File: config.mk
export PLATFORM = asap7
export DESIGN_NAME = cpu_sequencer
export DESIGN_NICKNAME = d
export VERILOG_FILES = /design/src/rtl/cpu_ctrl_pkg.sv /design/src/rtl/lat_counter.sv /design/src/rtl/cpu_sequencer.sv
export SDC_FILE = /design/constraint.sdc
export NUM_CORES = 1
export LEC_CHECK = 0
export ABC_AREA = 1
export BUFFER_PORTS_ARGS = -buffer_cell BUFx2_ASAP7_75t_R
export CAP_MARGIN = 20
export CORE_MARGIN = 2
export CORE_UTILIZATION = 50
export CORNER = TC
export DETAILED_ROUTE_END_ITERATION = 8
export HOLD_SLACK_MARGIN = 10.0
export PLACE_DENSITY_LB_ADDON = 0.25
export RECOVER_POWER = 25
export SLEW_MARGIN = 5
export SYNTH_ARGS = -nofsm -noshare
export SYNTH_HDL_FRONTEND = slang
export SYNTH_HIERARCHICAL = 1
export SYNTH_MINIMUM_KEEP_SIZE = 0
export SYNTH_SLANG_ARGS = --single-unit
File: constraint.sdc
# times in ps, capacitances in fF
create_clock -name clk -period 270 [get_ports clk]
set_input_delay 54 -clock clk [delete_from_list [all_inputs] [get_ports clk]]
set_output_delay 54 -clock clk [all_outputs]
set_load 0.5 [all_outputs]
File: src/rtl/cpu_ctrl_pkg.sv
// Shared types and encodings for the multi-cycle datapath sequencer.
// Optional HALT support is enabled by defining CPU_SEQ_HALT_EN.
package cpu_ctrl_pkg;

  typedef enum logic [3:0] {
    S_WAIT, S_GET_A, S_GET_B, S_GET_D,
    S_ALU, S_PASS, S_ADDR, S_LADDR,
    S_STATUS, S_WB_IMM, S_WB_C, S_MEM_RD,
    S_WB_MEM, S_MEM_WR, S_HALTED
  } state_t;

  localparam logic [4:0] OP_MOVI = 5'b11010;
  localparam logic [4:0] OP_MOVR = 5'b11000;
  localparam logic [4:0] OP_ADD  = 5'b10100;
  localparam logic [4:0] OP_CMP  = 5'b10101;
  localparam logic [4:0] OP_AND  = 5'b10110;
  localparam logic [4:0] OP_MVN  = 5'b10111;
  localparam logic [4:0] OP_LDR  = 5'b01100;
  localparam logic [4:0] OP_STR  = 5'b10000;
  localparam logic [4:0] OP_HALT = 5'b11100;

  localparam logic [1:0] RS_RM = 2'b00;
  localparam logic [1:0] RS_RD = 2'b01;
  localparam logic [1:0] RS_RN = 2'b10;

  localparam logic [1:0] WBS_C   = 2'b00;
  localparam logic [1:0] WBS_IMM = 2'b10;
  localparam logic [1:0] WBS_MEM = 2'b11;

  localparam logic [1:0] MEM_NONE  = 2'b00;
  localparam logic [1:0] MEM_READ  = 2'b01;
  localparam logic [1:0] MEM_WRITE = 2'b10;

  localparam int MEM_LAT_MAX = 7;

  typedef struct packed {
    logic       waiting;
    logic [1:0] reg_sel;
    logic [1:0] wb_sel;
    logic       w_en;
    logic       en_a;
    logic       en_b;
    logic       en_c;
    logic       en_status;
    logic       sel_a;
    logic       sel_b;
    logic       load_addr;
    logic [1:0] mem_cmd;
  } ctrl_t;

  function automatic ctrl_t decode(state_t s);
    ctrl_t c;
    c = '0;
    c.mem_cmd = MEM_NONE;
    case (s)
      S_WAIT:   c.waiting = 1'b1;
      S_GET_A:  begin c.reg_sel = RS_RN; c.en_a = 1'b1; end
      S_GET_B:  begin c.reg_sel = RS_RM; c.en_b = 1'b1; end
      S_GET_D:  begin c.reg_sel = RS_RD; c.en_b = 1'b1; end
      S_ALU:    c.en_c = 1'b1;
      S_PASS:   begin c.en_c = 1'b1; c.sel_a = 1'b1; end
      S_ADDR:   begin c.en_c = 1'b1; c.sel_b = 1'b1; end
      S_LADDR:  c.load_addr = 1'b1;
      S_STATUS: c.en_status = 1'b1;
      S_WB_IMM: begin
        c.reg_sel = RS_RN; c.wb_sel = WBS_IMM; c.w_en = 1'b1;
      end
      S_WB_C: begin
        c.reg_sel = RS_RD; c.wb_sel = WBS_C; c.w_en = 1'b1;
      end
      S_MEM_RD: c.mem_cmd = MEM_READ;
      S_WB_MEM: begin
        c.mem_cmd = MEM_READ; c.reg_sel = RS_RD;
        c.wb_sel = WBS_MEM; c.w_en = 1'b1;
      end
      S_MEM_WR: c.mem_cmd = MEM_WRITE;
      default:  ;
    endcase
    return c;
  endfunction

endpackage

File: src/rtl/lat_counter.sv
// Loadable 3-bit down-counter timing the memory read wait.
module lat_counter (
  input  logic       clk,
  input  logic       rst,
  input  logic       load,
  input  logic       dec,
  input  logic [2:0] value,
  output logic       done
);

  logic [2:0] count;

  always_ff @(posedge clk or posedge rst) begin
    if (rst)
      count <= '0;
    else if (load)
      count <= value;
    else if (dec && count != 3'd0)
      count <= count - 3'd1;
  end

  assign done = (count == 3'd0);

endmodule

File: src/rtl/cpu_sequencer.sv
// Multi-cycle control FSM for the register/ALU datapath with LDR/STR.
// Define CPU_SEQ_HALT_EN to make encoding 11100 a reset-only HALT.
module cpu_sequencer
  import cpu_ctrl_pkg::*;
#(
  parameter int MEM_LAT = 1
) (
  input  logic       clk,
  input  logic       rst,
  input  logic       start,
  input  logic [2:0] opcode,
  input  logic [1:0] ALU_op,
  output logic       waiting,
  output logic       illegal,
  output logic [1:0] reg_sel,
  output logic [1:0] wb_sel,
  output logic       w_en,
  output logic       en_A,
  output logic       en_B,
  output logic       en_C,
  output logic       en_status,
  output logic       sel_A,
  output logic       sel_B,
  output logic       load_addr,
  output logic [1:0] mem_cmd
);

  localparam int LAT = (MEM_LAT > MEM_LAT_MAX) ? MEM_LAT_MAX :
                       (MEM_LAT < 0) ? 0 : MEM_LAT;
  localparam logic [2:0] LAT_M1 = (LAT == 0) ? 3'd0 : 3'(LAT - 1);

  state_t     state, nxt;
  ctrl_t      ctl;
  logic [4:0] instr, enc;
  logic       cnt_done, cnt_load, cnt_dec;

  assign enc = {opcode, ALU_op};

  always_comb begin
    nxt = state;
    case (state)
      S_WAIT: if (start) begin
        case (enc)
          OP_MOVI:                 nxt = S_WB_IMM;
          OP_MOVR, OP_MVN:         nxt = S_GET_B;
          OP_ADD, OP_AND, OP_CMP,
          OP_LDR, OP_STR:          nxt = S_GET_A;
`ifdef CPU_SEQ_HALT_EN
          OP_HALT:                 nxt = S_HALTED;
`endif
          default:                 nxt = S_WAIT;
        endcase
      end
      S_GET_A:
        nxt = (instr == OP_LDR || instr == OP_STR) ? S_ADDR : S_GET_B;
      S_GET_B: begin
        case (instr)
          OP_CMP:         nxt = S_STATUS;
          OP_ADD, OP_AND: nxt = S_ALU;
          default:        nxt = S_PASS;
        endcase
      end
      S_ALU:    nxt = S_WB_C;
      S_PASS:   nxt = (instr == OP_STR) ? S_MEM_WR : S_WB_C;
      S_ADDR:   nxt = S_LADDR;
      S_LADDR: begin
        if (instr == OP_STR) nxt = S_GET_D;
        else if (LAT == 0)   nxt = S_WB_MEM;
        else                 nxt = S_MEM_RD;
      end
      S_GET_D:  nxt = S_PASS;
      S_MEM_RD: nxt = cnt_done ? S_WB_MEM : S_MEM_RD;
      S_HALTED: nxt = S_HALTED;
      default:  nxt = S_WAIT;
    endcase
  end

  // Outputs are registered from the next state, so they stay Moore.
  always_ff @(posedge clk or posedge rst) begin
    if (rst) begin
      state   <= S_WAIT;
      instr   <= '0;
      illegal <= 1'b0;
      ctl     <= decode(S_WAIT);
    end else begin
      state <= nxt;
      ctl   <= decode(nxt);
      if (state == S_WAIT && start) begin
        instr   <= enc;
        illegal <= (nxt == S_WAIT);
      end
    end
  end

  assign cnt_load = (state == S_LADDR) && (nxt == S_MEM_RD);
  assign cnt_dec  = (state == S_MEM_RD);

  lat_counter u_lat (
    .clk   (clk),
    .rst   (rst),
    .load  (cnt_load),
    .dec   (cnt_dec),
    .value (LAT_M1),
    .done  (cnt_done)
  );

  assign waiting   = ctl.waiting;
  assign reg_sel   = ctl.reg_sel;
  assign wb_sel    = ctl.wb_sel;
  assign w_en      = ctl.w_en;
  assign en_A      = ctl.en_a;
  assign en_B      = ctl.en_b;
  assign en_C      = ctl.en_c;
  assign en_status = ctl.en_status;
  assign sel_A     = ctl.sel_a;
  assign sel_B     = ctl.sel_b;
  assign load_addr = ctl.load_addr;
  assign mem_cmd   = ctl.mem_cmd;

endmodule

Word-level counts from Yosys, hierarchy flattened:

Memories as Yosys holds them, arrays and structs flattened.
Index checks and enable logic that the tools add are counted.
W data, S select, Z words.

* register bits: 28
* memory bits (read-only): 96
* input bits: 8
* output and inout port bits: 16
* logic and storage cells: 80
* memories kept: 1

* add/subtract/negate cells: 1
* equality and inequality tests: 27
* muxes and demuxes: 20
* reductions and logical operators: 15

Memory list
* (no name shown): words 32, width 3, rd ports 1, clocked after Yosys merged registers in 0, wr ports 0, RTL line cpu_sequencer.sv:43 `case (enc)`

Operator list (number)
* $pmux W4 S10: 1
* $eq A4 B3 Y1 const B: 8
* $eq A4 B4 Y1 const B: 8
* $eq A5 B5 Y1 const B: 4
* $eq A4 B2 Y1 const B: 4
* $mux W3: 5
* $pmux W3 S3: 1
* $eq A4 B1 Y1 const B: 2
* $logic_not A4 Y1: 2
* $mux W1: 8
* $mux W4: 2
* $pmux W2 S2: 2
* $pmux W4 S2: 1
* $reduce_or A2 Y1: 4
* $reduce_or A3 Y1: 2
* $eq A5 B4 Y1 const B: 1
* $logic_and A1 B1 Y1: 3
* $logic_not A3 Y1: 1
* $reduce_bool A3 Y1: 1
* $sub A3 B1 Y3 const B: 1
* $reduce_bool A2 Y1: 1
* $logic_or A1 B1 Y1: 1

Depth between registers and ports, before layout:

Gate-level depths: netlist of the first run.

* word-level depth: 7
* depth in mapped cells: 11
* mapped depth without buffers: 10

Hierarchy:

Netlist of the first run, hierarchy kept.

Modules (own cells, without submodules)
* cpu_sequencer: instances 1, cells an instance 177, area each 23.692 µm², sequential area each 9.477 µm²
* lat_counter: instances 1, cells an instance 27, area each 3.266 µm², sequential area each 1.137 µm²

Least setup slack after synthesis of the first run:

No wires, ideal clock.

* path type: register to register
* from: register state[3]
* to: register ctl, in the netlist reg_sel[0]
* setup time: 20.3 ps
* arrival time: 266.5 ps
* required time: 249.7 ps
* slack: -16.9 ps
* stages on the path, launching flop included: 10
* path buffers: 0
* clock period less this slack: 286.9 ps
* path through: DFFASRHQNx1 > INVx3 > NOR2x2 > NAND2x1 > OAI21x1 > NOR2x1 > NAND3x2 > AND2x4 > NAND2x1 > NAND2x2

* longest elaborated chain between the ends: 5
* elaborated cells on any way between the ends: 20
* those cells by class: eq/ne: 14; mux: 3; reduce/logical: 3

RTL lines
* from (decl): RTL line cpu_sequencer.sv:32 `state_t state, nxt;`
* from (signal assigned): RTL line cpu_sequencer.sv:86 `state <= nxt;`
* $eq A4 B4 Y1, or another cell as far along: RTL line cpu_sequencer.sv:41 `case (state)`
* $pmux W4 S10 (*): RTL line cpu_sequencer.sv:41
* via nxt[0]: RTL line cpu_sequencer.sv:32
* $eq A4 B4 Y1, or another cell as far along: RTL line cpu_ctrl_pkg.sv:55 `case (s)`
* $reduce_or A3 Y1 (no source line) or $reduce_or A2 Y1 (tied branches)
* $pmux W2 S2 (*): RTL line cpu_ctrl_pkg.sv:55
* to (signal assigned): RTL line cpu_sequencer.sv:84 `ctl <= decode(S_WAIT);`
* to (signal assigned): RTL line cpu_sequencer.sv:87 `ctl <= decode(nxt);`
* to (decl): RTL line cpu_sequencer.sv:33 `ctrl_t ctl;`

The timed path passes the listed nets; every way through them passes the cells marked *.
A chain may end at the register's enable or synchronous reset.

Final worst setup path of the first run:

Ends and elaborated chain as after synthesis.

==> results_dict.tcl, run 1 <==
set metrics [dict create \
    area_growth_pct 33.0 \
    vias 1851 \
    wl_per_cell_um 1.38 \
    insertion_delay_ps 53 \
    design_area_sq_um 35.9 \
    crit_arrival_ps 327 \
    yosysTopAreaCell "DFFASRHQNx1" \
    path_clk_slew_ps 48 \
    path_cells "INVx3 > NOR2x2 > NAND2x2 > OAI21x1 > NOR2x1 > NAND3x2 > AND2x4 > NAND2x2 > NAND2x2" \
    violations "negative setup slack" \
    crit-reg2reg-launch "state[3]" \
    worst-path-stages 9 \
    grt_usage_pct 5.04 \
    fill_cells 288 \
    root_buffer "BUFx2" \
    dieArea_sq_um 129 \
    clockBufferDepth 2 \
    required_ps 314 \
    r2r-end "reg_sel[0]" \
    n_antenna_cell 0 \
    crit_path_start "state[3]" \
    drive_gt1_share_pct 39.9 \
    start_util_pct 52.7 \
    dieHeight_um 11.3 \
    async_flop_share_pct 100 \
    tightest_slew_ps 85.2 \
    layout_setup_ws_ps -13.6 \
    relSlewSlack_pct 73.4 \
    routabilityCongestion 0.565 \
    power_frac_clock_pct 7.5 \
    cp-endpoint "reg_sel[0]" \
    ys_seq_area_share_pct 39.4 \
    path_class "reg -> reg" \
    drc 0 \
    switchingPower_uw 323 \
    setup_viol 9 \
    synth.most_common_cell "INVx1" \
    seqPwrFrac_pct 26.3 \
    swShare_pct 47.7 \
    cts_buffers 3 \
    cts.sinks 28 \
    grt_use_m4_pct 1.66 \
    grt_pass1_wl_um 827 \
    core-area_sq_um 51.2 \
    crit_top_cell "NAND2x2" \
    synth_top_area_share_pct 39.4 \
    m3_usage_pct 10.2 \
    final-instance-count-excl-fill 350 \
    synth-seq-cells 28 \
    ios 24 \
    fin_hold_ws_ps 22.1 \
    syn_area_sq_um 27.0 \
    hold_violations 0 \
    placed_area_sq_um 34.5 \
    htreeDepth 1 \
    ant_nets 0 \
    r2r_slack_ps -14 \
    fin_crit_sh_pct 105 \
    yosysUniqueCellTypes 29 \
    fin_crit_ps 284 \
    comb_power_share_pct 66.1 \
    drt_first_pass_iters 3 \
    max-vdd-ir-drop_uv 3820 \
    avgSynthCellArea_sq_um 0.132 \
    synth_area_leaders "DFFASRHQNx1 39%, NOR2x1 9.1%, NAND2x1 6.5%, INVx1 6.3%, OAI21x1 5.2%" \
    dp_cells 339 \
    yosysWarnings 33 \
    power_density_mw_per_mm2 18900 \
    end_kind "register" \
    crit_slowest_cell "DFFASRHQNx1" \
    busiest_layer "M2" \
    nets 307 \
    dieWidth_um 11.3 \
    synth_top_flop_cell "DFFASRHQNx1" \
    crit_family "simple AND/OR/NAND/NOR gates" \
    p_leak_uw 0.0276 \
    worstPathMaxFanout 6 \
    grt_pass1_vias 1858 \
    rsz0062_at_grt "yes" \
    cp_num_buf_inv 1 \
    drt_wl_total_um 483 \
    startpoint_type "register" \
    maxSlewViolCount 0 \
    hp-class "in -> async" \
    use_m2_pct 10.5 \
    drv_cap 0 \
    routed_via_density 5.29 \
    synth_common_cells "39 x INVx1, 28 x DFFASRHQNx1, 28 x NOR2x1" \
    grt_max_degree 20 \
    drtIter0Drc 13 \
    p_int_uw 354 \
    rows 26 \
    syn_inst 204 \
    setup-tns-final_ps -71.6 \
    hpwl_um 416 \
    final_util_pct 70.1 \
    cts_tree "built" \
    cpPeakStageDelay_ps 86 \
    reg2reg_depth 9 \
    status "complete, but fails checks" \
    gr-total-overflow 0 \
    numPortBuffers 23 \
    finClkSkew_ps 4.99 \
    max_freq_ghz 3.53 \
]
-- sequential cells by signal (all words and copies together) (netlist names) --
register	flops
instr	5
state	4
u_lat/count	3
mem_cmd	2
reg_sel	2
wb_sel	2
en_A	1
en_B	1
en_C	1
en_status	1
illegal	1
load_addr	1
sel_A	1
sel_B	1
w_en	1
waiting	1
-- per-layer routing --
metal	share of wire (%)	wire length [um]
M7	0	0
M6	0	0
M5	4.1	20
M4	9.1	44
M3	49	239
M2	37	179
-- kinds of logic (layout without fill, tap and decap cells) --
family | after synthesis | count (layout) | share of synthesized area, %
other | 3 | 31 | 0.487
AOI/OAI and AO/OA | 37 | 37 | 15.3
and+or+nand+nor | 85 | 85 | 35.2
buffers and inverters | 51 | 117 | 9.63
DFF | 28 | 28 | 39.4
-- worst min-delay path by stage --
stage	startpoint	end	depth (start not counted)
floorplan	rst	u_lat/count[0]	1
global placement	rst	u_lat/count[2]	2
detailed placement	rst	u_lat/count[2]	2
CTS	rst	sel_A	3
global route	rst	sel_A	3
finish	rst	sel_A	3
-- cell type report --
type / count / area (sq um) / area share (%)
clock inverters: 1 / 0.0729 / 0.203
repair buffers: 65 / 5.42 / 15.1
multi-input cells: 122 / 14.3 / 40.0
flip-flops and latches: 28 / 10.6 / 29.6
clock buffers: 3 / 0.219 / 0.610
well taps: 52 / 1.52 / 4.23
inverters: 48 / 2.32 / 6.47
tie cells: 31 / 1.36 / 3.78
-- metrics by stage --
| step | total power, uW | setup slack, ps |
|---|---|---|
| 4_1_cts | 690 | -11.9 |
| 5_1_grt | 708 | -23.7 |
| 3_5_place_dp | 613 | -11.1 |
| 3_3_place_gp | 608 | -10.8 |
| 2_1_floorplan | 494 | -11.1 |
| 6_report | 677 | -13.6 |
-- worst register-to-register path: cells and delay by family, from the launching register on --
kind | cells | stage delay, ps
buf+inv | 1 | 18
compound gates | 1 | 23
flops | 1 | 86
simple gates | 7 | 147
-- layout by cell type, fill, tap and decap left out, types with 3 or more instances in the layout --
master,n
AO21x1,9
TIELOx1,3
NAND2x2,13
NOR2x1,25
NOR2x2,10
DFFASRHQNx1,28
AOI21x1,10
TIEHIx1,28
BUFx2,29
NAND3x2,5
INVx2,7
AND3x1,6
BUFx3,37
NAND2x1,13
AND2x2,4
OAI21x1,12
INVx3,5
INVx1,37
-- power by group through the flow --
stage	clock, uW	sequential [uW]	combinational (uW)
detailed placement	0	184	430
floorplan	0	191	303
finish	51.1	178	448
global placement	0	182	426
global route	56.4	181	471
CTS	52.2	179	459
-- timing repair --
action	4_1_cts	5_1_grt
gates resized for setup	7	1
pin swaps	25	9
endpoints found under the hold margin	8	0
gates cloned	0	0
setup endpoints to repair	9	12
setup buffers	7	0
hold buffers	2	0
Note: power is estimated with default switching activity, not from simulation.
==> run 2: changes to the inputs <==
Settings changed: CORE_MARGIN 2 to 1.
==> results_dict.tcl, run 2 (synthesis results as in run 1) <==
set metrics [dict create \
    status "complete, but fails checks" \
    violations "negative setup slack" \
    ant_nets 0 \
    fin_hold_ws_ps 20.6 \
    required_ps 308 \
    tightest_slew_ps 88.0 \
    drv_cap 0 \
    dieHeight_um 9.34 \
    fin_crit_sh_pct 105 \
    setup_viol 9 \
    maxSlewViolCount 0 \
    routed_via_density 5.25 \
    worstPathMaxFanout 6 \
    drive_gt1_share_pct 39.6 \
    drt_wl_total_um 431 \
    cts_buffers 3 \
    final_common_cell "INVx1" \
    layout_common_cells "37 x INVx1, 35 x BUFx3, 29 x BUFx2" \
    path_class "reg -> reg" \
    end_kind "register" \
    registers.top_by_ff_count "instr" \
    rows 26 \
    numPortBuffers 23 \
    max_freq_ghz 3.51 \
    path_clk_slew_ps 48 \
    wl_per_cell_um 1.23 \
    routabilityCongestion 0.542 \
    startpoint_type "register" \
    crit_arrival_ps 323 \
    area_growth_pct 33.0 \
    fin_crit_ps 285 \
    vias 1839 \
    cts_tree "built" \
    fill_cells 294 \
    drc 0 \
    grt_max_degree 20 \
    multi_input_area_sq_um 14.2 \
    power_density_mw_per_mm2 18600 \
    gr-total-overflow 0 \
    n_antenna_cell 0 \
    hpwl_um 360 \
    nets 307 \
    dp_cells 334 \
    regArea_sq_um 10.6 \
    drtIter0Drc 17 \
    largest_reg_flops 5 \
    hp-class "in -> async" \
    max-vdd-ir-drop_uv 3570 \
    cts.sinks 28 \
    dieWidth_um 9.34 \
    place_ws_ps -13.8 \
    grt_pass1_vias 1762 \
    p_leak_uw 0.0280 \
    insertion_delay_ps 53 \
    drt_first_pass_iters 2 \
    start_util_pct 52.7 \
    root_buffer "BUFx2" \
    reg.largest.list "instr: 5 flops, state: 4 flops, u_lat/count: 3 flops" \
    htreeDepth 1 \
    finClkSkew_ps 5.46 \
    hold_violations 0 \
    final-instance-count-excl-fill 350 \
    clockBufferDepth 2 \
    ios 24 \
    grt_pass1_wl_um 737 \
    relSlewSlack_pct 72.5 \
    grt_usage_pct 6.55 \
    rsz0062_at_grt "yes" \
    dieArea_sq_um 87.3 \
    core-area_sq_um 51.2 \
    layout_setup_ws_ps -14.6 \
]
-- run 2: layout make-up --
| class | instances | area share (%) |
|---|---|---|
| Timing Repair Buffer | 65 | 15.4 |
| Clock inverter | 1 | 0.203 |
| Inverter | 48 | 6.46 |
| Multi-Input combinational cell | 122 | 39.7 |
| Tie cell | 31 | 3.78 |
| Sequential cell | 28 | 29.6 |
| Tap cell | 52 | 4.23 |
| Clock buffer | 3 | 0.610 |
-- run 2: path summary, 6_finish.rpt --
path                       startpoint    endpoint  slack (ps)  depth (start not counted)
hold reg to reg               illegal     illegal          70                          3
setup / recovery             state[3]  reg_sel[0]         -15                          9
hold / removal                    rst    state[2]          21                          3
max in group asynchronous         rst     waiting         138                          4
setup reg to reg             state[3]  reg_sel[0]         -15                          9
min in group clk            ALU_op[0]    instr[0]          24                          2
-- run 2: worst max-delay path: stages, from the launching register on --
cell         delay [ps]
DFFASRHQNx1          87
NAND2x2              35
NOR2x2               24
INVx2                11
AOI21x1              14
NAND2x1              24
NAND3x2              20
NOR2x1               21
AOI21x1              17
NAND2x2              14
-- run 2: repair_timing --
item | CTS | global route
endpoints found under the setup margin | 9 | 11
resized for setup | 4 | 4
hold endpoints to repair | 9 | 0
hold buffers | 2 | 0
pin swaps | 18 | 17
cloned | 0 | 0
setup buffers | 6 | 4
-- run 2: through the flow --
step	setup TNS [ps]	instance area, sq um	total power, uW	util (%)
floorplan	-46.9	28.5	494	-
global placement	-35.2	34.1	592	66.6
detailed placement	-40.7	34.1	594	66.6
CTS	-77.0	35.2	653	68.8
global route	-151	35.9	696	70.1
finish	-83.1	35.9	669	70.1
-- run 2: report_power, final --
part | leakage [uW] | switching (uW) | internal [uW] | total [uW]
clock | 0.000281 | 38.1 | 13.2 | 51.3
combinational | 0.0234 | 255 | 186 | 441
sequential | 0.00434 | 23.9 | 152 | 176
-- run 2: metal layers --
metal | routed length (um) | GRT usage, % | vias to the layer above | share of wire [%]
M1 | - | - | 770 | -
M2 | 166 | 14.6 | 974 | 39
M3 | 209 | 13.0 | 80 | 48
M4 | 40 | 1.69 | 15 | 9.3
M5 | 14 | 2.59 | 0 | 3.2
M6 | 0 | 0 | 0 | 0
M7 | 0 | 0 | - | 0
==> run 3: changes to the inputs <==
Settings changed: CELL_PAD_IN_SITES_DETAIL_PLACEMENT set to 1, CELL_PAD_IN_SITES_GLOBAL_PLACEMENT set to 1, CORE_UTILIZATION 50 to 42.
==> results_dict.tcl, run 3 (synthesis results as in run 1) <==
set metrics [dict create \
    status "complete, but fails checks" \
    violations "negative setup slack" \
    layout_setup_ws_ps -16.4 \
    final_common_cell "INVx1" \
    drv_cap 0 \
    fin_hold_ws_ps 23.2 \
    fill_cells 494 \
    routed_via_density 5.39 \
    setup_viol 9 \
    grt_usage_pct 6.79 \
    wl_m2_um 185 \
    fin_crit_ps 286 \
    max_freq_ghz 3.49 \
    maxSlewViolCount 0 \
    final_util_pct 58.0 \
    crit_slowest_cell "DFFASRHQNx1" \
    power_density_mw_per_mm2 18700 \
    cts.sinks 28 \
    largest_reg_flops 5 \
    ant_nets 0 \
    grt_pass1_vias 1914 \
    ios 24 \
    routabilityCongestion 0.539 \
    htreeDepth 1 \
    max-vdd-ir-drop_uv 3480 \
    drt_first_pass_iters 2 \
    path_cells "INVx3 > NOR2x2 > NAND2x2 > OAI21x1 > NOR2x1 > NAND3x2 > AND2x4 > NAND2x2 > NAND2x2" \
    tightest_slew_ps 130 \
    wl_per_cell_um 1.44 \
    clockBufferDepth 2 \
    dieWidth_um 10.0 \
    hold_violations 0 \
    fin_crit_sh_pct 106 \
    cts_tree "built" \
    worstPathMaxFanout 6 \
    rows 29 \
    rsz0062_at_grt "yes" \
    crit_top_cell "NAND2x2" \
    start_util_pct 43.4 \
    path_class "reg -> reg" \
    drt_wl_total_um 511 \
    relSlewSlack_pct 59.3 \
    nets 306 \
    reg.largest.list "instr: 5 flops, state: 4 flops, u_lat/count: 3 flops" \
    registers.top_by_ff_count "instr" \
    dr_wl_m4_um 31 \
    wl_m3_um 279 \
    gr-total-overflow 0 \
    drive_gt1_share_pct 39.7 \
    numPortBuffers 23 \
    crit_arrival_ps 325 \
    finClkSkew_ps 5.89 \
    hpwl_um 433 \
    cpPeakStageDelay_ps 86 \
    dieHeight_um 10.0 \
    root_buffer "BUFx2" \
    startpoint_type "register" \
    area_growth_pct 33.7 \
    cts_buffers 3 \
    end_kind "register" \
    required_ps 309 \
    p_leak_uw 0.0277 \
    grt_pass1_wl_um 857 \
    layout_common_cells "38 x INVx1, 36 x BUFx3, 28 x BUFx2, 28 x DFFASRHQNx1, 28 x TIEHIx1" \
    vias 1913 \
    grt_max_degree 17 \
    path_clk_slew_ps 49 \
    insertion_delay_ps 54 \
    n_antenna_cell 0 \
    dieArea_sq_um 100 \
    core-area_sq_um 62.2 \
    drc 0 \
    drtIter0Drc 37 \
    hp-class "in -> reg" \
]
==> run 3: worst paths after layout <==
kind | from | endpoint | slack (ps) | depth (start not counted)
worst max-delay path | state[3] | reg_sel[0] | -16 | 9
worst min-delay path | ALU_op[0] | instr[0] | 23 | 2
max in group asynchronous | rst | en_status | 149 | 4
worst min register to register | illegal | illegal | 70 | 3
worst max register to register | state[3] | reg_sel[0] | -16 | 9
min in group asynchronous | rst | u_lat/count[2] | 29 | 4
==> run 3: final cells by class <==
cell class | count | area, sq um | share of cell area, %
Timing Repair Buffer | 64 | 5.41 | 15.0
Tap cell | 58 | 1.69 | 4.69
Inverter | 48 | 2.30 | 6.39
Multi-Input combinational cell | 122 | 14.4 | 39.9
Sequential cell | 28 | 10.6 | 29.4
Clock buffer | 3 | 0.219 | 0.607
Tie cell | 31 | 1.36 | 3.76
Clock inverter | 1 | 0.0729 | 0.202
==> run 3: critical path, delay by kind of cell, from the launching register on <==
family	cells	cell delay, ps
AOI/OAI and AO/OA	1	23
buffers and inverters	1	18
DFF	1	86
and+or+nand+nor	7	141
==> run 3: stage by stage <==
stage / TNS, ps / total power, uW / cells / cell area (sq um) / worst slack (ps)
after global routing: -174 / 703 / 355 / 36.1 / -25.6
after global placement: -40.4 / 595 / 342 / 34.5 / -14.2
after floorplan: -46.9 / 494 / 232 / 28.5 / -11.1
after detailed placement: -67.3 / 602 / 342 / 34.5 / -17.1
after CTS: -92.3 / 670 / 352 / 35.6 / -15.8
final: -99.8 / 673 / 355 / 36.1 / -16.4
==> run 3: report_power, final <==
group	internal (uW)	total, uW	switching (uW)
Sequential	152	176	23.8
Combinational	182	445	263
Clock	13.2	51.8	38.5
Total	348	673	325
==> run 3: repair_timing <==
action,4_1_cts,5_1_grt
endpoints found under the setup margin,9,9
hold buffers,2,0
endpoints found under the hold margin,3,0
gates resized for setup,5,3
setup buffers,4,3
pin swaps,15,17
==> run 3: routing by layer <==
layer | up-vias | track usage, % | share of wire, %
M2 | 1065 | 13.9 | 36
M5 | 0 | 2.04 | 2.9
M7 | - | 0 | 0
M6 | 0 | 0 | 0
M3 | 65 | 15.3 | 55
M1 | 769 | - | -
M4 | 14 | 1.43 | 6.1
